File: config.mk
export PLATFORM = ihp-sg13g2
export DESIGN_NAME = alu_sequencer
export DESIGN_NICKNAME = d
export VERILOG_FILES = /design/src/rtl/alu_seq_pkg.sv /design/src/rtl/alu_seq_decode.sv /design/src/rtl/alu_sequencer.sv
export SDC_FILE = /design/constraint.sdc
export NUM_CORES = 1
export LEC_CHECK = 0
export BUFFER_PORTS_ARGS = -buffer_cell sg13g2_buf_2
export CORE_MARGIN = 24
export CORE_UTILIZATION = 49
export DETAILED_ROUTE_END_ITERATION = 10
export PLACE_DENSITY_LB_ADDON = 0.1
export SLEW_MARGIN = 10
export SYNTH_ARGS = -nofsm -noshare
export SYNTH_HDL_FRONTEND = slang
export SYNTH_HIERARCHICAL = 1
export SYNTH_SLANG_ARGS = --single-unit
File: constraint.sdc
create_clock -name clk -period 2.82 [get_ports clk]
set_input_delay 0.705 -clock clk [delete_from_list [all_inputs] [get_ports clk]]
set_output_delay 0.705 -clock clk [all_outputs]
set_load 0.05 [all_outputs]
File: src/rtl/alu_seq_pkg.sv
// Shared constants, enums and shift-step helpers for the ALU sequencer.
// ALU_SEQ_MULT_EN (see alu_sequencer.sv) does not change anything in this package.
package alu_seq_pkg;

  localparam logic [5:0] ALU_AND   = 6'h00;
  localparam logic [5:0] ALU_OR    = 6'h01;
  localparam logic [5:0] ALU_ADD   = 6'h02;
  localparam logic [5:0] ALU_ADDU  = 6'h03;
  localparam logic [5:0] ALU_XOR   = 6'h04;
  localparam logic [5:0] ALU_NOR   = 6'h05;
  localparam logic [5:0] ALU_SUB   = 6'h06;
  localparam logic [5:0] ALU_SLT   = 6'h07;
  localparam logic [5:0] ALU_SLTU  = 6'h08;
  localparam logic [5:0] ALU_LUI   = 6'h09;
  localparam logic [5:0] ALU_SLL1  = 6'h0A;
  localparam logic [5:0] ALU_SLL2  = 6'h0B;
  localparam logic [5:0] ALU_SLL8  = 6'h0C;
  localparam logic [5:0] ALU_SRL1  = 6'h0D;
  localparam logic [5:0] ALU_SRL2  = 6'h0E;
  localparam logic [5:0] ALU_SRL8  = 6'h0F;
  localparam logic [5:0] ALU_SRA1  = 6'h10;
  localparam logic [5:0] ALU_SRA2  = 6'h11;
  localparam logic [5:0] ALU_SRA8  = 6'h12;
  localparam logic [5:0] ALU_MULTU = 6'h13;

  localparam logic [5:0] OP_RTYPE = 6'h00;
  localparam logic [5:0] OP_ADDI  = 6'h08;
  localparam logic [5:0] OP_ADDIU = 6'h09;
  localparam logic [5:0] OP_SLTI  = 6'h0A;
  localparam logic [5:0] OP_SLTIU = 6'h0B;
  localparam logic [5:0] OP_ANDI  = 6'h0C;
  localparam logic [5:0] OP_ORI   = 6'h0D;
  localparam logic [5:0] OP_XORI  = 6'h0E;
  localparam logic [5:0] OP_LUI   = 6'h0F;

  localparam logic [5:0] F_SLL   = 6'h00;
  localparam logic [5:0] F_SRL   = 6'h02;
  localparam logic [5:0] F_SRA   = 6'h03;
  localparam logic [5:0] F_SLLV  = 6'h04;
  localparam logic [5:0] F_SRLV  = 6'h06;
  localparam logic [5:0] F_SRAV  = 6'h07;
  localparam logic [5:0] F_MFHI  = 6'h10;
  localparam logic [5:0] F_MFLO  = 6'h12;
  localparam logic [5:0] F_MULTU = 6'h19;
  localparam logic [5:0] F_ADD   = 6'h20;
  localparam logic [5:0] F_ADDU  = 6'h21;
  localparam logic [5:0] F_SUB   = 6'h22;
  localparam logic [5:0] F_SUBU  = 6'h23;
  localparam logic [5:0] F_AND   = 6'h24;
  localparam logic [5:0] F_OR    = 6'h25;
  localparam logic [5:0] F_XOR   = 6'h26;
  localparam logic [5:0] F_SLT   = 6'h2A;
  localparam logic [5:0] F_SLTU  = 6'h2B;

  typedef enum logic [1:0] {ST_IDLE = 2'd0, ST_EXEC = 2'd1, ST_DONE = 2'd2} state_e;
  typedef enum logic [1:0] {SH_SLL = 2'd0, SH_SRL = 2'd1, SH_SRA = 2'd2} shift_e;

  typedef struct packed {
    logic [5:0] ctrl;
    logic       is_shift;
    shift_e     kind;
    logic       amt_src;   // 1: amount from a[4:0], 0: from shamt
    logic       is_mult;
    logic       is_mf;
    logic       mf_hi;
    logic       illegal;
  } dec_t;

  // Largest fixed ALU shift step not exceeding n.
  function automatic logic [4:0] step_size(input logic [4:0] n);
    if (n >= 5'd8) begin
      return 5'd8;
    end else if (n >= 5'd2) begin
      return 5'd2;
    end else if (n != 5'd0) begin
      return 5'd1;
    end else begin
      return 5'd0;
    end
  endfunction

  // ALU ctrl code for the step chosen by step_size(n) and the given shift kind.
  function automatic logic [5:0] step_ctrl(input shift_e kind, input logic [4:0] n);
    logic [5:0] base;
    logic [5:0] offs;
    case (kind)
      SH_SLL:  base = ALU_SLL1;
      SH_SRL:  base = ALU_SRL1;
      SH_SRA:  base = ALU_SRA1;
      default: base = ALU_SLL1;
    endcase
    if (n >= 5'd8) begin
      offs = 6'd2;
    end else if (n >= 5'd2) begin
      offs = 6'd1;
    end else begin
      offs = 6'd0;
    end
    return base + offs;
  endfunction

endpackage

File: src/rtl/alu_seq_decode.sv
// Combinational opcode/funct decoder for the ALU sequencer.
// multu/mfhi/mflo decode as legal only when ALU_SEQ_MULT_EN is defined.
module alu_seq_decode
  import alu_seq_pkg::*;
(
  input  logic [5:0] opcode,
  input  logic [5:0] funct,
  output dec_t       dec
);

  // Translate the instruction fields into ALU control and sequencing hints.
  always_comb begin
    dec         = '0;
    dec.kind    = SH_SLL;
    if (opcode == OP_RTYPE) begin
      case (funct)
        F_AND:  dec.ctrl = ALU_AND;
        F_OR:   dec.ctrl = ALU_OR;
        F_ADD:  dec.ctrl = ALU_ADD;
        F_ADDU: dec.ctrl = ALU_ADDU;
        F_XOR:  dec.ctrl = ALU_XOR;
        F_SUB, F_SUBU: dec.ctrl = ALU_SUB;
        F_SLT:  dec.ctrl = ALU_SLT;
        F_SLTU: dec.ctrl = ALU_SLTU;
        F_SLL:  begin dec.is_shift = 1'b1; dec.kind = SH_SLL; end
        F_SRL:  begin dec.is_shift = 1'b1; dec.kind = SH_SRL; end
        F_SRA:  begin dec.is_shift = 1'b1; dec.kind = SH_SRA; end
        F_SLLV: begin dec.is_shift = 1'b1; dec.kind = SH_SLL; dec.amt_src = 1'b1; end
        F_SRLV: begin dec.is_shift = 1'b1; dec.kind = SH_SRL; dec.amt_src = 1'b1; end
        F_SRAV: begin dec.is_shift = 1'b1; dec.kind = SH_SRA; dec.amt_src = 1'b1; end
        F_MULTU: begin
`ifdef ALU_SEQ_MULT_EN
          dec.ctrl    = ALU_MULTU;
          dec.is_mult = 1'b1;
`else
          dec.illegal = 1'b1;
`endif
        end
        F_MFHI, F_MFLO: begin
`ifdef ALU_SEQ_MULT_EN
          dec.ctrl  = ALU_ADDU;
          dec.is_mf = 1'b1;
          dec.mf_hi = (funct == F_MFHI);
`else
          dec.illegal = 1'b1;
`endif
        end
        default: dec.illegal = 1'b1;
      endcase
    end else begin
      case (opcode)
        OP_ADDI:  dec.ctrl = ALU_ADD;
        OP_ADDIU: dec.ctrl = ALU_ADDU;
        OP_SLTI:  dec.ctrl = ALU_SLT;
        OP_SLTIU: dec.ctrl = ALU_SLTU;
        OP_ANDI:  dec.ctrl = ALU_AND;
        OP_ORI:   dec.ctrl = ALU_OR;
        OP_XORI:  dec.ctrl = ALU_XOR;
        OP_LUI:   dec.ctrl = ALU_LUI;
        default:  dec.illegal = 1'b1;
      endcase
    end
  end

endmodule

File: src/rtl/alu_sequencer.sv
// Multicycle initiator for the 32-bit ALU: decode, shift stepping, HI/LO ownership.
// Define ALU_SEQ_MULT_EN to include multu/mfhi/mflo and the HI/LO registers.
module alu_sequencer
  import alu_seq_pkg::*;
(
  input  logic        clk,
  input  logic        rst,
  input  logic        start,
  input  logic [5:0]  opcode,
  input  logic [5:0]  funct,
  input  logic [4:0]  shamt,
  input  logic [31:0] a,
  input  logic [31:0] b,
  output logic        busy,
  output logic        done,
  output logic        err,
  output logic [31:0] result,
  output logic        zero,
  output logic [31:0] hi,
  output logic [31:0] lo,
  output logic [5:0]  alu_ctrl,
  output logic [31:0] alu_a,
  output logic [31:0] alu_b,
  input  logic [31:0] alu_r,
  input  logic [31:0] alu_r2,
  input  logic        alu_z
);

  dec_t        dec_s;
  logic [4:0]  amt_s;

  state_e      state_q, state_d;
  logic        busy_q, busy_d;
  logic        done_q, done_d;
  logic        err_q, err_d;
  logic [31:0] result_q, result_d;
  logic        zero_q, zero_d;
  logic [5:0]  alu_ctrl_q, alu_ctrl_d;
  logic [31:0] alu_a_q, alu_a_d;
  logic [31:0] alu_b_q, alu_b_d;
  logic [4:0]  rem_q, rem_d;
  shift_e      kind_q, kind_d;
  logic        is_shift_q, is_shift_d;
  logic        is_mult_q, is_mult_d;
`ifdef ALU_SEQ_MULT_EN
  logic [31:0] hi_q, hi_d;
  logic [31:0] lo_q, lo_d;
`endif

  alu_seq_decode u_decode (
    .opcode (opcode),
    .funct  (funct),
    .dec    (dec_s)
  );

  assign amt_s = dec_s.amt_src ? a[4:0] : shamt;

  // Next-state, ALU drive and capture logic; alu_b doubles as the shift working value.
  always_comb begin
    state_d    = state_q;
    done_d     = 1'b0;
    err_d      = err_q;
    result_d   = result_q;
    zero_d     = zero_q;
    alu_ctrl_d = alu_ctrl_q;
    alu_a_d    = alu_a_q;
    alu_b_d    = alu_b_q;
    rem_d      = rem_q;
    kind_d     = kind_q;
    is_shift_d = is_shift_q;
    is_mult_d  = is_mult_q;
`ifdef ALU_SEQ_MULT_EN
    hi_d       = hi_q;
    lo_d       = lo_q;
`endif
    case (state_q)
      ST_IDLE: begin
        if (start) begin
          kind_d     = dec_s.kind;
          is_shift_d = dec_s.is_shift;
          is_mult_d  = dec_s.is_mult;
          rem_d      = 5'd0;
          alu_ctrl_d = ALU_AND;
          alu_a_d    = 32'd0;
          alu_b_d    = 32'd0;
          err_d      = dec_s.illegal;
          if (dec_s.illegal) begin
            state_d  = ST_DONE;
            done_d   = 1'b1;
            result_d = 32'd0;
            zero_d   = 1'b1;
          end else if (dec_s.is_shift) begin
            state_d = ST_EXEC;
            alu_b_d = b;
            if (amt_s != 5'd0) begin
              alu_ctrl_d = step_ctrl(dec_s.kind, amt_s);
              rem_d      = amt_s - step_size(amt_s);
            end else begin
              alu_ctrl_d = ALU_ADDU;
            end
          end else if (dec_s.is_mf) begin
            state_d    = ST_EXEC;
            alu_ctrl_d = ALU_ADDU;
            alu_b_d    = dec_s.mf_hi ? hi : lo;
          end else begin
            state_d    = ST_EXEC;
            alu_ctrl_d = dec_s.ctrl;
            alu_a_d    = a;
            alu_b_d    = b;
          end
        end else begin
          state_d = ST_IDLE;
        end
      end
      ST_EXEC: begin
        if (is_shift_q && (rem_q != 5'd0)) begin
          alu_ctrl_d = step_ctrl(kind_q, rem_q);
          alu_a_d    = 32'd0;
          alu_b_d    = alu_r;
          rem_d      = rem_q - step_size(rem_q);
        end else begin
          state_d    = ST_DONE;
          done_d     = 1'b1;
          result_d   = alu_r;
          zero_d     = alu_z;
          alu_ctrl_d = ALU_AND;
          alu_a_d    = 32'd0;
          alu_b_d    = 32'd0;
`ifdef ALU_SEQ_MULT_EN
          if (is_mult_q) begin
            hi_d = alu_r2;
            lo_d = alu_r;
          end else begin
            hi_d = hi_q;
            lo_d = lo_q;
          end
`endif
        end
      end
      ST_DONE: begin
        state_d = ST_IDLE;
      end
      default: begin
        state_d = ST_IDLE;
      end
    endcase
    busy_d = (state_d != ST_IDLE);
  end

  // State and output registers with synchronous reset.
  always_ff @(posedge clk) begin
    if (rst) begin
      state_q    <= ST_IDLE;
      busy_q     <= 1'b0;
      done_q     <= 1'b0;
      err_q      <= 1'b0;
      result_q   <= 32'd0;
      zero_q     <= 1'b0;
      alu_ctrl_q <= 6'd0;
      alu_a_q    <= 32'd0;
      alu_b_q    <= 32'd0;
      rem_q      <= 5'd0;
      kind_q     <= SH_SLL;
      is_shift_q <= 1'b0;
      is_mult_q  <= 1'b0;
`ifdef ALU_SEQ_MULT_EN
      hi_q       <= 32'd0;
      lo_q       <= 32'd0;
`endif
    end else begin
      state_q    <= state_d;
      busy_q     <= busy_d;
      done_q     <= done_d;
      err_q      <= err_d;
      result_q   <= result_d;
      zero_q     <= zero_d;
      alu_ctrl_q <= alu_ctrl_d;
      alu_a_q    <= alu_a_d;
      alu_b_q    <= alu_b_d;
      rem_q      <= rem_d;
      kind_q     <= kind_d;
      is_shift_q <= is_shift_d;
      is_mult_q  <= is_mult_d;
`ifdef ALU_SEQ_MULT_EN
      hi_q       <= hi_d;
      lo_q       <= lo_d;
`endif
    end
  end

`ifdef ALU_SEQ_MULT_EN
  assign hi = hi_q;
  assign lo = lo_q;
`else
  logic unused_mult_s;
  assign unused_mult_s = ^{alu_r2, is_mult_q};
  assign hi = 32'd0;
  assign lo = 32'd0;
`endif

  assign busy     = busy_q;
  assign done     = done_q;
  assign err      = err_q;
  assign result   = result_q;
  assign zero     = zero_q;
  assign alu_ctrl = alu_ctrl_q;
  assign alu_a    = alu_a_q;
  assign alu_b    = alu_b_q;

endmodule

File: ihp-sg13g2_excerpts/config.mk
# Excerpt of ihp-sg13g2/config.mk
# A value set with ?= is a default, which the design's own settings replace.
export DONT_USE_CELLS += \
sg13g2_lgcp_1 \
sg13g2_sighold \
sg13g2_slgcp_1 \
sg13g2_dfrbp_2
export IO_PLACER_V ?= Metal2
export IO_PLACER_H ?= Metal3
export MIN_ROUTING_LAYER    ?= Metal2
export MAX_ROUTING_LAYER    ?= Metal5
File: ihp-sg13g2_excerpts/tech.lef
# Excerpt of ihp-sg13g2/lef/sg13g2_tech.lef
LAYER Metal1
  TYPE ROUTING ;
  DIRECTION HORIZONTAL ;
  PITCH 0.42 ;
  WIDTH 0.16 ;
END Metal1
LAYER Metal2
  TYPE ROUTING ;
  DIRECTION VERTICAL ;
  PITCH 0.48 ;
  WIDTH 0.20 ;
END Metal2
LAYER Metal3
  TYPE ROUTING ;
  DIRECTION HORIZONTAL ;
  PITCH 0.42 ;
  WIDTH 0.20 ;
END Metal3
LAYER Metal4
  TYPE ROUTING ;
  DIRECTION VERTICAL ;
  PITCH 0.48 ;
  WIDTH 0.20 ;
END Metal4
LAYER Metal5
  TYPE ROUTING ;
  DIRECTION HORIZONTAL ;
  PITCH 0.42 ;
  WIDTH 0.20 ;
END Metal5
# Excerpt of ihp-sg13g2/lef/sg13g2_stdcell.lef
SITE CoreSite
  CLASS CORE ;
  SIZE 0.48 BY 3.78 ;
END CoreSite
File: ihp-sg13g2_excerpts/setRC.tcl
# Excerpt of ihp-sg13g2/setRC.tcl
# kohm/um and pF/um, for estimates until the routed wires are extracted.
set_layer_rc -layer Metal2 -resistance 2.53519E-03 -capacitance 1.69121E-04
set_layer_rc -layer Metal3 -resistance 1.54329E-03 -capacitance 1.82832E-04
set_layer_rc -layer Metal4 -resistance 6.31424E-04 -capacitance 1.66454E-04
set_layer_rc -layer Metal5 -resistance 6.84051E-04 -capacitance 8.57431E-05
set_wire_rc -signal -resistance 2.07259E-03 -capacitance 1.73072E-04
set_wire_rc -clock -resistance 2.48603E-03 -capacitance 1.44812E-04
File: ihp-sg13g2_excerpts/cells.lib
/* Parts of the Liberty data used for synthesis and timing (excerpt, values as in the source).
   Cells: for some kinds of gate, the type with the most instances after synthesis of the first run.
   It also covers part of the worst setup path after layout of the first run. Some of that path's
   arcs have their delay table, with only the index points near the path's slews and loads. Of an
   arc's conditions, only those that set its delay on the path are kept. Everything else is left
   out. */
/* ihp-sg13g2/lib/sg13g2_stdcell_typ_1p20V_25C.lib */
library (sg13g2_stdcell_typ_1p20V_25C) {
  delay_model : table_lookup;
  capacitive_load_unit (1,pf);
  leakage_power_unit : "1pW";
  time_unit : "1ns";
  voltage_unit : "1V";
  nom_temperature : 25;
  nom_voltage : 1.2;
  operating_conditions (sg13g2_stdcell_typ_1p20V_25C) {
    process : 1;
    temperature : 25;
    voltage : 1.2;
  }
  lu_table_template (TIMING_DELAY_7x7ds1) {
    variable_1 : input_net_transition;
    variable_2 : total_output_net_capacitance;
  }
  cell (sg13g2_a221oi_1) {
    area : 14.5152;
    pin (Y) {
      direction : "output";
      function : "!((A1*A2)+(B1*B2)+C1)";
      timing () {
        related_pin : "B1";
        timing_sense : negative_unate;
        timing_type : combinational;
        when : "(A1 * !A2 * B2 * !C1)";
        cell_rise (TIMING_DELAY_7x7ds1) {
          index_1 ("0.0186, 0.0966, 0.174");
          index_2 ("0.001, 0.0234");
          values ( \
            "0.0954356, 0.296232", \
            "0.122105, 0.32595", \
            "0.141586, 0.351917" \
          );
        }
      }
    }
    pin (A1) {
      direction : "input";
      capacitance : 0.00296655;
    }
    pin (A2) {
      direction : "input";
      capacitance : 0.00300247;
    }
    pin (B1) {
      direction : "input";
      capacitance : 0.00292453;
    }
    pin (B2) {
      direction : "input";
      capacitance : 0.00302059;
    }
    pin (C1) {
      direction : "input";
      capacitance : 0.0028559;
    }
  }
  cell (sg13g2_and2_1) {
    area : 9.072;
    pin (X) {
      direction : "output";
      function : "(A*B)";
      timing () {
        related_pin : "B";
        timing_sense : positive_unate;
        timing_type : combinational;
        cell_rise (TIMING_DELAY_7x7ds1) {
          index_1 ("0.0966, 0.174, 0.3294");
          index_2 ("0.001, 0.0234, 0.039");
          values ( \
            "0.101782, 0.171414, 0.21506", \
            "0.12286, 0.19369, 0.237393", \
            "0.153264, 0.226618, 0.270243" \
          );
        }
      }
    }
    pin (A) {
      direction : "input";
      capacitance : 0.00254256;
    }
    pin (B) {
      direction : "input";
      capacitance : 0.00253612;
    }
  }
  cell (sg13g2_buf_1) {
    area : 7.2576;
    cell_leakage_power : 110.317;
    pin (X) {
      direction : "output";
      function : "A";
    }
    pin (A) {
      direction : "input";
      capacitance : 0.00226339;
    }
  }
  cell (sg13g2_buf_2) {
    area : 9.072;
    pin (X) {
      direction : "output";
      function : "A";
      timing () {
        related_pin : "A";
        timing_sense : positive_unate;
        timing_type : combinational;
        cell_fall (TIMING_DELAY_7x7ds1) {
          index_1 ("0.0186, 0.0966, 0.174");
          index_2 ("0.001, 0.0468");
          values ( \
            "0.0610477, 0.122568", \
            "0.0973287, 0.160149", \
            "0.121182, 0.185907" \
          );
        }
      }
    }
    pin (A) {
      direction : "input";
      capacitance : 0.00261926;
    }
  }
  cell (sg13g2_dfrbpq_1) {
    area : 48.9888;
    cell_leakage_power : 510.516;
    pin (Q) {
      direction : "output";
      function : "IQ";
    }
    pin (CLK) {
      direction : "input";
      capacitance : 0.00276968;
    }
    pin (D) {
      direction : "input";
      capacitance : 0.00141962;
    }
    pin (RESET_B) {
      direction : "input";
      capacitance : 0.00508666;
    }
    ff (IQ,IQN) {
      clear : "RESET_B'";
      clocked_on : "CLK";
      next_state : "D";
    }
  }
  cell (sg13g2_nor2_1) {
    area : 7.2576;
    cell_leakage_power : 82.9235;
    pin (Y) {
      direction : "output";
      function : "!(A+B)";
    }
    pin (A) {
      direction : "input";
      capacitance : 0.00304068;
    }
    pin (B) {
      direction : "input";
      capacitance : 0.00291906;
    }
  }
  cell (sg13g2_nor4_2) {
    area : 21.7728;
    pin (Y) {
      direction : "output";
      function : "!(A+B+C+D)";
      timing () {
        related_pin : "C";
        timing_sense : negative_unate;
        timing_type : combinational;
        cell_rise (TIMING_DELAY_7x7ds1) {
          index_1 ("0.0966, 0.174, 0.3294");
          index_2 ("0.001, 0.0468");
          values ( \
            "0.115165, 0.392629", \
            "0.13108, 0.416917", \
            "0.153907, 0.466131" \
          );
        }
      }
    }
    pin (A) {
      direction : "input";
      capacitance : 0.00575888;
    }
    pin (B) {
      direction : "input";
      capacitance : 0.00571716;
    }
    pin (C) {
      direction : "input";
      capacitance : 0.00567206;
    }
    pin (D) {
      direction : "input";
      capacitance : 0.00553397;
    }
  }
  cell (sg13g2_or4_1) {
    area : 14.5152;
    pin (X) {
      direction : "output";
      function : "(A+B+C+D)";
      timing () {
        related_pin : "D";
        timing_sense : positive_unate;
        timing_type : combinational;
        cell_fall (TIMING_DELAY_7x7ds1) {
          index_1 ("0.0186, 0.0966, 0.174");
          index_2 ("0.0234, 0.039");
          values ( \
            "0.227439, 0.269335", \
            "0.253652, 0.295168", \
            "0.278023, 0.319844" \
          );
        }
      }
    }
    pin (A) {
      direction : "input";
      capacitance : 0.00258785;
    }
    pin (B) {
      direction : "input";
      capacitance : 0.00249715;
    }
    pin (C) {
      direction : "input";
      capacitance : 0.00246439;
    }
    pin (D) {
      direction : "input";
      capacitance : 0.00238229;
    }
  }
}
; ---- Word-level counts from Yosys, hierarchy flattened
; Cells that the tools add are included.
[totals]
inputBits = 149
ff_bits = 116
output_inout_bits = 170
elab_cells = 148
[classes]
mux = 78
magnitude_cmp = 4
reduce_logical = 19
n_addsub = 4
eq_ne = 31
[op_table]
columns = cell, n
row1 = $mux 32, 9
row2 = $pmux 32 s2, 3
row3 = $mux 6, 20
row4 = $mux 5, 13
row5 = $pmux 4 s7, 2
row6 = $eq 6x6->1 const B, 9
row7 = $eq 6x4->1 const B, 8
row8 = $pmux 5 s2, 3
row9 = $eq 6x3->1 const B, 3
row10 = $reduce_or 15->1, 1
row11 = $mux 2, 7
row12 = $mux 1, 13
row13 = $add 6x6->6, 2
row14 = $eq 6x2->1 const B, 2
row15 = $logic_not 6->1, 2
row16 = $mux 4, 3
row17 = $pmux 6 s2, 1
row18 = $ge 5x2->1 const B, 2
row19 = $ge 5x4->1 const B, 2
row20 = $reduce_bool 5->1, 2
row21 = $sub 5x5->5, 2
row22 = $pmux 3 s3, 1
row23 = $ne 2x2->1 const B, 4
row24 = $reduce_or 2->1, 4
row25 = 12 further kinds, 18

; ---- Longest topological paths before layout
; Gate-level depths: netlist of the first run.
[logic_depth]
depth_word = 19
mapped_depth = 12
ltp_nobuf = 10

; ---- Hierarchy
; The synthesis of the first run kept the hierarchy.
[by_module_without_submodules]
columns = module, n_inst, cells_each, area_each_um2, seq_area_each_um2
row1 = alu_sequencer, 1, 670, 10705.3, 5682.7
row2 = alu_seq_decode, 1, 46, 451.8, 0.0

; ---- Least setup slack after synthesis of the first run
; No wires, ideal clock.
[synth_timing]
path_type = input-to-reg
startpoint = in opcode[4]
endpoint = reg alu_ctrl_q[3], in the netlist alu_ctrl[3]
setup_slack_ns = 0.573
cell_stages = 11
t_arrival_ns = 2.122
required_time_ns = 2.695
path_buffers = 2
path_cell_list = or4_1 > or4_1 > buf_4 > nor4_2 > and2_1 > buf_2 > mux2_1 > nor3_1 > o21ai_1 > a221oi_1 > nor3_1
[synth_lines]
columns = item, line_no
row1 = start: declaration, alu_sequencer.sv:9  ; input logic [5:0] opcode,
row2 = end signal: assignment, alu_sequencer.sv:177  ; alu_ctrl_q <= alu_ctrl_d;
row3 = end: declaration, alu_sequencer.sv:38  ; logic [5:0] alu_ctrl_q, alu_ctrl_d;

; ---- Use of the excerpt's cells after synthesis of the first run
[synth_cell_usage]
columns = lib_cell, n, total_area_um2
row1 = dfrbpq_1, 116, 5682.7
row2 = buf_1, 102, 740.3
row3 = nor2_1, 84, 609.6
row4 = a221oi_1, 37, 537.1
row5 = and2_1, 35, 317.5
row6 = buf_2, 16, 145.2
row7 = or4_1, 3, 43.5
row8 = nor4_2, 1, 21.8
row9 = types not in the excerpt (28), 322, 3059.5
row10 = all cells, 716, 11157.1

; ---- Slew, load and delay along the final worst setup path of the first run
; Extracted parasitics: loads include the wires, and delays are computed at the effective capacitance, not at the whole load.
[layout_path_start]
path_type = input-to-reg
input_arrival_ns = 0.7050
[layout_arcs]
columns = lib_cell, pins, edge_in_out, wire_delay_in_ns, in_slew_ns, load_pF, arc_delay_ns
row1 = buf_2, A -> X, fall -> fall, 0.0001, 0.0001, 0.0192, 0.0767
row2 = or4_1, C -> X, fall -> fall, 0.0001, 0.0406, 0.0053, 0.1901
row3 = or4_1, D -> X, fall -> fall, 0.0000, 0.0480, 0.0327, 0.2620
row4 = nor4_2, C -> Y, fall -> rise, 0.0007, 0.1313, 0.0071, 0.1595
row5 = and2_1, B -> X, rise -> rise, 0.0000, 0.1281, 0.0269, 0.1900
row6 = buf_2, A -> X, rise -> rise, 0.0002, 0.1171, 0.0333, 0.1503
row7 = nor3_1, A -> Y, rise -> fall, 0.0002, 0.0785, 0.0043, 0.0610
row8 = a21oi_1, B1 -> Y, fall -> rise, 0.0000, 0.0397, 0.0151, 0.1368
row9 = and2_1, B -> X, rise -> rise, 0.0001, 0.1476, 0.0101, 0.1444
row10 = mux2_1, A0 -> X, rise -> rise, 0.0001, 0.0546, 0.0062, 0.1100
row11 = nand3_1, C -> Y, rise -> fall, 0.0001, 0.0513, 0.0046, 0.0903
row12 = a221oi_1, B1 -> Y, fall -> rise, 0.0000, 0.0842, 0.0030, 0.1360
[layout_path_end]
t_arrival_ns = 2.4136
required_time_ns = 3.0421
setup_slack_ns = 0.6286

==> results of run 1 <==
[flip-flops by register name, summed over array words and instances (netlist names), 2 cells and up]
name	count
alu_a	32
alu_b	32
alu_ctrl	6
kind_q	2
rem_q	5
result	32
state_q	2
[metrics by stage]
stage               power, mW  utilization  cells  hold slack [ns]
CTS                      5.12        0.704   1135            0.292
global placement         2.76        0.633   1074            0.283
finish                   5.11        0.704   1135            0.289
global route             5.25        0.704   1135            0.307
floorplan                2.64            -    894            0.297
detailed placement       2.76        0.633   1074            0.286
[final cells by class]
cell class              count  area share
flip-flops and latches    116       0.363
repair buffers            304       0.169
multi-input cells         458       0.278
clock buffers              49      0.0962
tie cells                 183      0.0849
clock inverters            12     0.00418
inverters                  13     0.00453
[worst max-delay path: cells and delay by family]
kind	cells	cell delay, ns
compound gates	2	0.28
buf+inv	2	0.23
mux	1	0.11
simple gates	7	1.09
[path summary, 6_finish.rpt]
path	endpoint	startpoint
worst min-delay path	result[20]$_SDFFE_PP0P_	result[20]$_SDFFE_PP0P_
worst max-delay path	rem_q[1]$_SDFFE_PP0P_	opcode[1]
worst min register to register	result[20]$_SDFFE_PP0P_	result[20]$_SDFFE_PP0P_
worst max register to register	result[18]$_SDFFE_PP0P_	rem_q[3]$_SDFFE_PP0P_
[cells in the final DEF, fill, tap and decap left out]
| cell type | n |
|---|---|
| buf_2 | 229 |
| dfrbpq_1 | 116 |
| tiehi | 116 |
| nor2_1 | 84 |
| nand2_1 | 76 |
| buf_1 | 74 |
| tielo | 67 |
| a21oi_1 | 54 |
| nor3_1 | 44 |
| a22oi_1 | 38 |
| a221oi_1 | 37 |
| and2_1 | 35 |
| buf_8 | 34 |
| inv_1 | 25 |
| o21ai_1 | 23 |
| buf_16 | 16 |
| mux2_1 | 9 |
| nor2b_1 | 9 |
| nand3_1 | 8 |
| nand2b_1 | 6 |
| nand4_1 | 6 |
| a21o_1 | 5 |
| nor4_1 | 4 |
| nand3b_1 | 3 |
| or4_1 | 3 |
| nor3_2 | 2 |
| or2_1 | 2 |
| xnor2_1 | 2 |
| nor2b_2 | 1 |
| nor2_2 | 1 |
| nand2_2 | 1 |
| a21oi_2 | 1 |
| or3_1 | 1 |
| xor2_1 | 1 |
| nor4_2 | 1 |
| or3_2 | 1 |
[routing by layer]
layer   track usage  routed length (um)
Metal4     0.000678                 675
Metal2        0.241               15500
Metal3        0.158               13400
Metal5            0                   0
[power groups by stage]
stage | clock (mW) | sequential, mW | combinational [mW]
2_1_floorplan | 0 | 2.39 | 0.243
3_3_place_gp | 0 | 2.32 | 0.440
3_5_place_dp | 0 | 2.32 | 0.441
4_1_cts | 2.37 | 2.30 | 0.443
5_1_grt | 2.46 | 2.31 | 0.490
6_report | 2.35 | 2.30 | 0.452
==> flow_summary.toml, run 1 <==
[clock_network]
cts_hold_buf = 0
ctsResizeCount = 0
cts_buffers = 49
post-cts-setup-buffer-count = 0
clk_latency_ns = 0.36
cts_sinks = 116
cts-htree-levels = 5
clkTransAtPathRegs_ns = 0.03
cts_tree = "built"
clockRootBuffer = "buf_8"
ctsLongestPathBuffers = 3

[placed_design]
post-place-ws_ns = 0.279
numPortBuffers = 222
place_area_um2 = 14100
place_hpwl_um = 24200
gp_congestion = 0.584

[finish]
fillers = 1099
area_delta_synth_final_pct = 40.3
layout.nets = 1274
drive_gt1_frac = 0.253
antenna_cells = 0
multiInputGateArea_um2 = 4350
fin_area_um2 = 15600
final-seq-area_um2 = 5680

[power_and_ir_drop]
combPwrFrac = 0.088
p_leak_nw = 509
power.density_nw_per_um2 = 327
pwr-share-seq = 0.451
swShare = 0.196
p_sw_mw = 1.00
clkPwrFrac = 0.460
irDropWorstVdd_mv = 6.28
internal_power_mw = 4.10

[global_routing]
grt_pass1_wl_um = 43300
first_global_vias = 6095
grtUsageTotal = 0.0975
antenna_found_initial = 0
gr-total-overflow = 0
grt_max_degree = 17

[worst_setup_path]
path_cells = "buf_2 > or4_1 > or4_1 > nor4_2 > and2_1 > buf_2 > nor3_1 > a21oi_1 > and2_1 > mux2_1 > nand3_1 > a221oi_1"
required_ns = 3.04
end_kind = "register"
worstPathArrival_ns = 2.41
path_max_fanout = 8
max_stage_delay_ns = 0.26
critPathKind = "in2reg"
slowest_stage = "or4_1"
cp-start-kind = "primary input"
reg2regPathDepth = 7
r2r_slack_ns = 1.10

[synthesis]
postSynthAreaPerCell_um2 = 15.6
syn_area_um2 = 11100
synth_cells = 714
yosysWarnings = 4

[timing]
hold_viol_final = 0
setup_viol = 0
drv_fanout = 1
fin_ws_ns = 0.629
maxSlewViolCount = 0
rsz0062_at_grt = "false"
tightest_slew_ns = 0.421
period_needed_ns = 2.19
fmax_ghz = 0.456
relSlewSlack = 0.832
clock_skew_ns = 0.00738
setup_tns_ns = 0
finalCritPeriodShare = 0.777

[die]
die_area_um2 = 39500
die-height_um = 199
coreArea_um2 = 22200
taps = 0
initial_utilization = 0.502
rows = 39
pin_count = 319
die-width_um = 199

[worst_hold_path]
holdPathStages = 2
worst_hold_path_type = "reg2reg"

[run_status]
failed_checks = "max-fanout violations"
outcome = "complete, but fails checks"

[drt]
firstDrtPassIters = 4
dr.first_iter.drc_count = 287
wirelength_um = 29600
ant_nets = 0
route.detailed.drc = 0
vias = 5815
wl_per_cell_um = 26.1
viasPerCell = 5.12

[run]
cap_violations = 0
(Power assumes the default switching activity.)
==> run 2, diff against run 1 <==
Settings changed: ABC_AREA set to 1.
Clock period 2.82 ns to 2.2 ns, I/O delays scaled along.
==> run 2 against run 1 <==
Net effect:
- the flow still finishes with violations (max-fanout violations)
- register-to-register slack lost 0.51 ns
- via count is 13% higher
- clock power increased by 29%
- critical path type unchanged
- critical endpoint is now rem_q[0]$_SDFFE_PP0P_
==> flow_summary.toml, run 2 <==
[placed_design]
gp_congestion = 0.639
place_hpwl_um = 27000
numPortBuffers = 222
dp.cells = 1199

[run_status]
failed_checks = "max-fanout violations"
outcome = "complete, but fails checks"

[global_routing]
gr-total-overflow = 0
grtUsageTotal = 0.102
grt_pass1_wl_um = 48300
first_global_vias = 6722
grt_max_degree = 33
antenna_found_initial = 0

[timing]
relSlewSlack = 0.450
setup_viol = 0
hold_viol_final = 0
tightest_slew_ns = 1.38
maxSlewViolCount = 0
setup_tns_ns = 0
fmax_ghz = 0.578
rsz0062_at_grt = "false"
period_needed_ns = 1.73
finalCritPeriodShare = 0.786
clock_skew_ns = 0.00868
drv_fanout = 1

[worst_hold_path]
worst_hold_path_type = "reg2reg"

[clock_network]
clockRootBuffer = "buf_8"
post-cts-setup-buffer-count = 0
clkTransAtPathRegs_ns = 0.02
ctsLongestPathBuffers = 3
ctsResizeCount = 0
cts_buffers = 49
cts-htree-levels = 5
cts_hold_buf = 0
clk_latency_ns = 0.37
cts_tree = "built"
cts_sinks = 116

[worst_setup_path]
path_max_fanout = 7
timing.critical_path.max_delay_family = "simple AND/OR/NAND/NOR gates"
critPathKind = "in2reg"
path_cells = "buf_2 > nor2_2 > nand4_1 > nor4_2 > buf_1 > nand2_1 > nand2_2 > inv_1 > nand2_2 > nor2_2 > nor3_1 > o21ai_1 > a21oi_1"
worstPathArrival_ns = 1.96
cp-start-kind = "primary input"
max_stage_delay_ns = 0.30
slowest_stage = "nor4_2"
required_ns = 2.43
end_kind = "register"
worst-path-buf-inv = 3

[finish]
area_delta_synth_final_pct = 34.3
final_cells = 1260
antenna_cells = 0
mostFrequentLayoutCells = "231 x buf_2, 126 x a21oi_1, 119 x o21ai_1"
drive_gt1_frac = 0.263
layout.nets = 1399
mostFrequentLayoutCell = "buf_2"

[power_and_ir_drop]
p_sw_mw = 1.61
p_leak_nw = 602
pwr-share-seq = 0.437
clkPwrFrac = 0.430
swShare = 0.228
irDropWorstVdd_mv = 7.25
internal_power_mw = 5.46
combPwrFrac = 0.133
power.density_nw_per_um2 = 429

[die]
taps = 0
coreArea_um2 = 24500
die-height_um = 206
pin_count = 319
rows = 41
initial_utilization = 0.502
die-width_um = 206
die_area_um2 = 42600

[drt]
firstDrtPassIters = 4
viasPerCell = 5.21
dr.first_iter.drc_count = 338
route.detailed.drc = 0
wirelength_um = 33200
ant_nets = 0
wl_per_cell_um = 26.4
vias = 6559

[synthesis]
synth_cells = 837
syn_area_um2 = 12300
postSynthAreaPerCell_um2 = 14.7
yosysWarnings = 4

[run]
cap_violations = 0
run 2: area by class of cell:
cell class	count	area (um^2)
Tie cell	183	1330
Inverter	42	272
Timing Repair Buffer	314	2710
Multi-Input combinational cell	544	4930
Clock inverter	12	65.3
Fill cell	1260	7980
Sequential cell	116	5680
Clock buffer	49	1500
run 2: path summary, 6_finish.rpt:
kind | endpoint | cells after the start | startpoint | slack, ns
worst max-delay path | rem_q[0]$_SDFFE_PP0P_ | 13 | opcode[1] | 0.47
worst min-delay path | err$_SDFFE_PP0P_ | 2 | err$_SDFFE_PP0P_ | 0.32
worst max register to register | alu_b[8]$_SDFFE_PP0P_ | 8 | state_q[0]$_SDFF_PP0_ | 0.59
worst min register to register | err$_SDFFE_PP0P_ | 2 | err$_SDFFE_PP0P_ | 0.32
run 2: per-stage QoR:
stage | worst slack (ns) | total power [mW] | util | instance area, um^2 | hold WS (ns)
after floorplan | 0.443 | 3.81 | - | 13600 | 0.279
after global placement | 0.149 | 4.03 | 0.610 | 14900 | 0.298
after detailed placement | 0.124 | 4.04 | 0.610 | 14900 | 0.317
after CTS | 0.505 | 7.08 | 0.674 | 16500 | 0.325
after global routing | 0.243 | 7.30 | 0.674 | 16500 | 0.334
final | 0.471 | 7.07 | 0.674 | 16500 | 0.322
run 2: routing by layer:
layer / GRT usage / wire, um
Metal3: 0.169 / 15600
Metal5: 0 / 0
Metal2: 0.246 / 16900
Metal4: 0.00146 / 680
run 2: worst reg2reg max path, stage by stage, from the launching register on:
cell	delay, ns
dfrbpq_1	0.19
inv_1	0.04
nor2_2	0.19
buf_1	0.24
buf_1	0.19
buf_1	0.20
buf_1	0.23
nand3_1	0.13
a21oi_1	0.07
run 2: power by group through the flow:
stage	clock (mW)	sequential (mW)	combinational, mW
floorplan	0	3.33	0.478
global placement	0	3.11	0.916
detailed placement	0	3.11	0.922
CTS	3.06	3.09	0.926
global route	3.18	3.10	1.01
finish	3.04	3.09	0.942
==> run 3, diff against run 2 <==
Clock period 2.2 ns to 1.74 ns, I/O delays scaled along.
==> run 3 against run 2 <==
Net effect:
- the flow still finishes with violations (max-fanout violations)
- first-iteration DRC count decreased by 6.5%
- clock power increased by 25%
- power increased by 27%
- highest routed layer is now Metal5
- critical path depth increased by 2
- sequential cell count unchanged
- sequential power increased by 27%
- worst setup slack got worse by 0.28 ns
- critical path type unchanged
==> flow_summary.toml, run 3 (synthesis gave the netlist of run 2 again) <==
[clock_network]
cts_buffers = 49
cts_hold_buf = 0
clkTransAtPathRegs_ns = 0.02
cts_tree = "built"
ctsResizeCount = 0
cts_sinks = 116
post-cts-setup-buffer-count = 0
clockRootBuffer = "buf_8"
ctsLongestPathBuffers = 3
clk_latency_ns = 0.36
cts-htree-levels = 5

[timing]
setup_viol = 0
tightest_slew_ns = 1.30
clock_skew_ns = 0.00418
setup_tns_ns = 0
fmax_ghz = 0.646
finalCritPeriodShare = 0.889
rsz0062_at_grt = "false"
period_needed_ns = 1.55
drv_fanout = 1
maxSlewViolCount = 0
relSlewSlack = 0.481
hold_viol_final = 0

[power_and_ir_drop]
swShare = 0.225
combPwrFrac = 0.139
power.density_nw_per_um2 = 528
clkPwrFrac = 0.425
pwr-share-seq = 0.436
p_leak_nw = 568
internal_power_mw = 6.95
p_sw_mw = 2.02
irDropWorstVdd_mv = 12.2

[worst_setup_path]
crit_top_cell = "nand2_1"
critPathKind = "in2reg"
worstPathArrival_ns = 1.78
crit_start = "opcode[4]"
reg2regPathDepth = 7
worst-path-buf-inv = 3
path_cells = "buf_2 > nor2_2 > nand4_1 > nor4_2 > buf_2 > nand2_1 > nand2_2 > inv_1 > nand2_2 > nand2_1 > nand2_1 > nand3_1 > nand2_1 > nand2_1 > a21oi_1"
slowest_stage = "nor4_2"
r2r_slack_ns = 0.31
required_ns = 1.98
cp-endpoint = "alu_ctrl[2]$_SDFFE_PP0P_"
r2r_start = "state_q[0]$_SDFF_PP0_"
end_kind = "register"
cp-start-kind = "primary input"
max_stage_delay_ns = 0.23
r2r-end = "alu_b[3]$_SDFFE_PP0P_"
path_max_fanout = 6
path_depth = 15
timing.critical_path.max_delay_family = "simple AND/OR/NAND/NOR gates"

[global_routing]
first_global_vias = 6926
grtUsageTotal = 0.103
antenna_found_initial = 0
grt_max_degree = 33
gr-total-overflow = 0
grt_pass1_wl_um = 49000

[drt]
ant_nets = 0
wirelength_um = 33500
viasPerCell = 5.15
wl_per_cell_um = 25.8
vias = 6668
dr.first_iter.drc_count = 316
route.detailed.drc = 0
firstDrtPassIters = 5

[finish]
mostFrequentLayoutCell = "buf_2"
layout.nets = 1435
fin_area_um2 = 17000
antenna_cells = 0
drive_gt1_frac = 0.275
fillers = 1277
area_delta_synth_final_pct = 38.3
mostFrequentLayoutCells = "243 x buf_2, 126 x a21oi_1, 119 x o21ai_1"

[die]
pin_count = 319
initial_utilization = 0.502
coreArea_um2 = 24500
die-height_um = 206
rows = 41
die-width_um = 206
die_area_um2 = 42600
taps = 0

[run_status]
failed_checks = "max-fanout violations"
outcome = "complete, but fails checks"

[placed_design]
gp_congestion = 0.642
place_area_um2 = 15400
numPortBuffers = 222
place_hpwl_um = 27600

[run]
cap_violations = 0

[worst_hold_path]
worst_hold_path_type = "in2reg"
## run 3: cell count changes in the layout (fill, tap and decap cells not counted), sizes merged
cell and change:
buf +36
## run 3: stage by stage
stage	cells	utilization	hold slack [ns]	total power [mW]	setup WS [ns]
4_1_cts	1296	0.694	0.218	8.99	0.210
2_1_floorplan	1017	-	0.279	4.82	0.0981
6_report	1296	0.694	0.248	8.97	0.193
3_3_place_gp	1235	0.630	0.295	5.15	-0.113
3_5_place_dp	1235	0.630	0.301	5.16	-0.131
5_1_grt	1296	0.694	0.222	9.25	0.0420
## run 3: layer usage
metal / wire (um) / share of wire / vias up / global-route usage
Metal5: 43 / 0.0013 / - / 0
Metal4: 670 / 0.020 / 8 / 0
Metal3: 15300 / 0.46 / 126 / 0.169
Metal2: 17500 / 0.52 / 2944 / 0.251
Metal1: - / - / 3590 / -
## run 3: area by class of cell
type                       count  area (um^2)  area share
clock buffer                  49         1500      0.0886
clock inverter                12         65.3     0.00385
inverter                      42          272      0.0160
multi-input combinational    544         4930       0.290
sequential                   116         5680       0.335
tie                          183         1330      0.0782
timing repair buffer         350         3200       0.188
## run 3: power by group through the flow
stage / clock (mW) / sequential (mW) / combinational [mW]
floorplan: 0 / 4.21 / 0.604
global placement: 0 / 3.93 / 1.21
detailed placement: 0 / 3.94 / 1.22
CTS: 3.84 / 3.91 / 1.23
global route: 3.97 / 3.93 / 1.34
finish: 3.81 / 3.91 / 1.25
## run 3: worst register-to-register path, stage by stage (launching register included)
cell and delay [ns]:
dfrbpq_1 0.19, inv_1 0.05, nor2_2 0.18, buf_1 0.24, buf_1 0.23, buf_1 0.20, nand3_1 0.13, a21oi_1 0.09
## run 3: how the worst min path moves through the flow
stage	from	end	slack (ns)	cells past startpoint
after floorplan	rem_q[0]$_SDFFE_PP0P_	rem_q[0]$_SDFFE_PP0P_	0.28	2
after global placement	rem_q[0]$_SDFFE_PP0P_	rem_q[0]$_SDFFE_PP0P_	0.29	2
after detailed placement	rem_q[0]$_SDFFE_PP0P_	rem_q[0]$_SDFFE_PP0P_	0.30	2
after CTS	a[29]	alu_a[29]$_SDFFE_PP0P_	0.22	3
after global routing	a[21]	alu_a[21]$_SDFFE_PP0P_	0.22	3
final	a[29]	alu_a[29]$_SDFFE_PP0P_	0.25	3
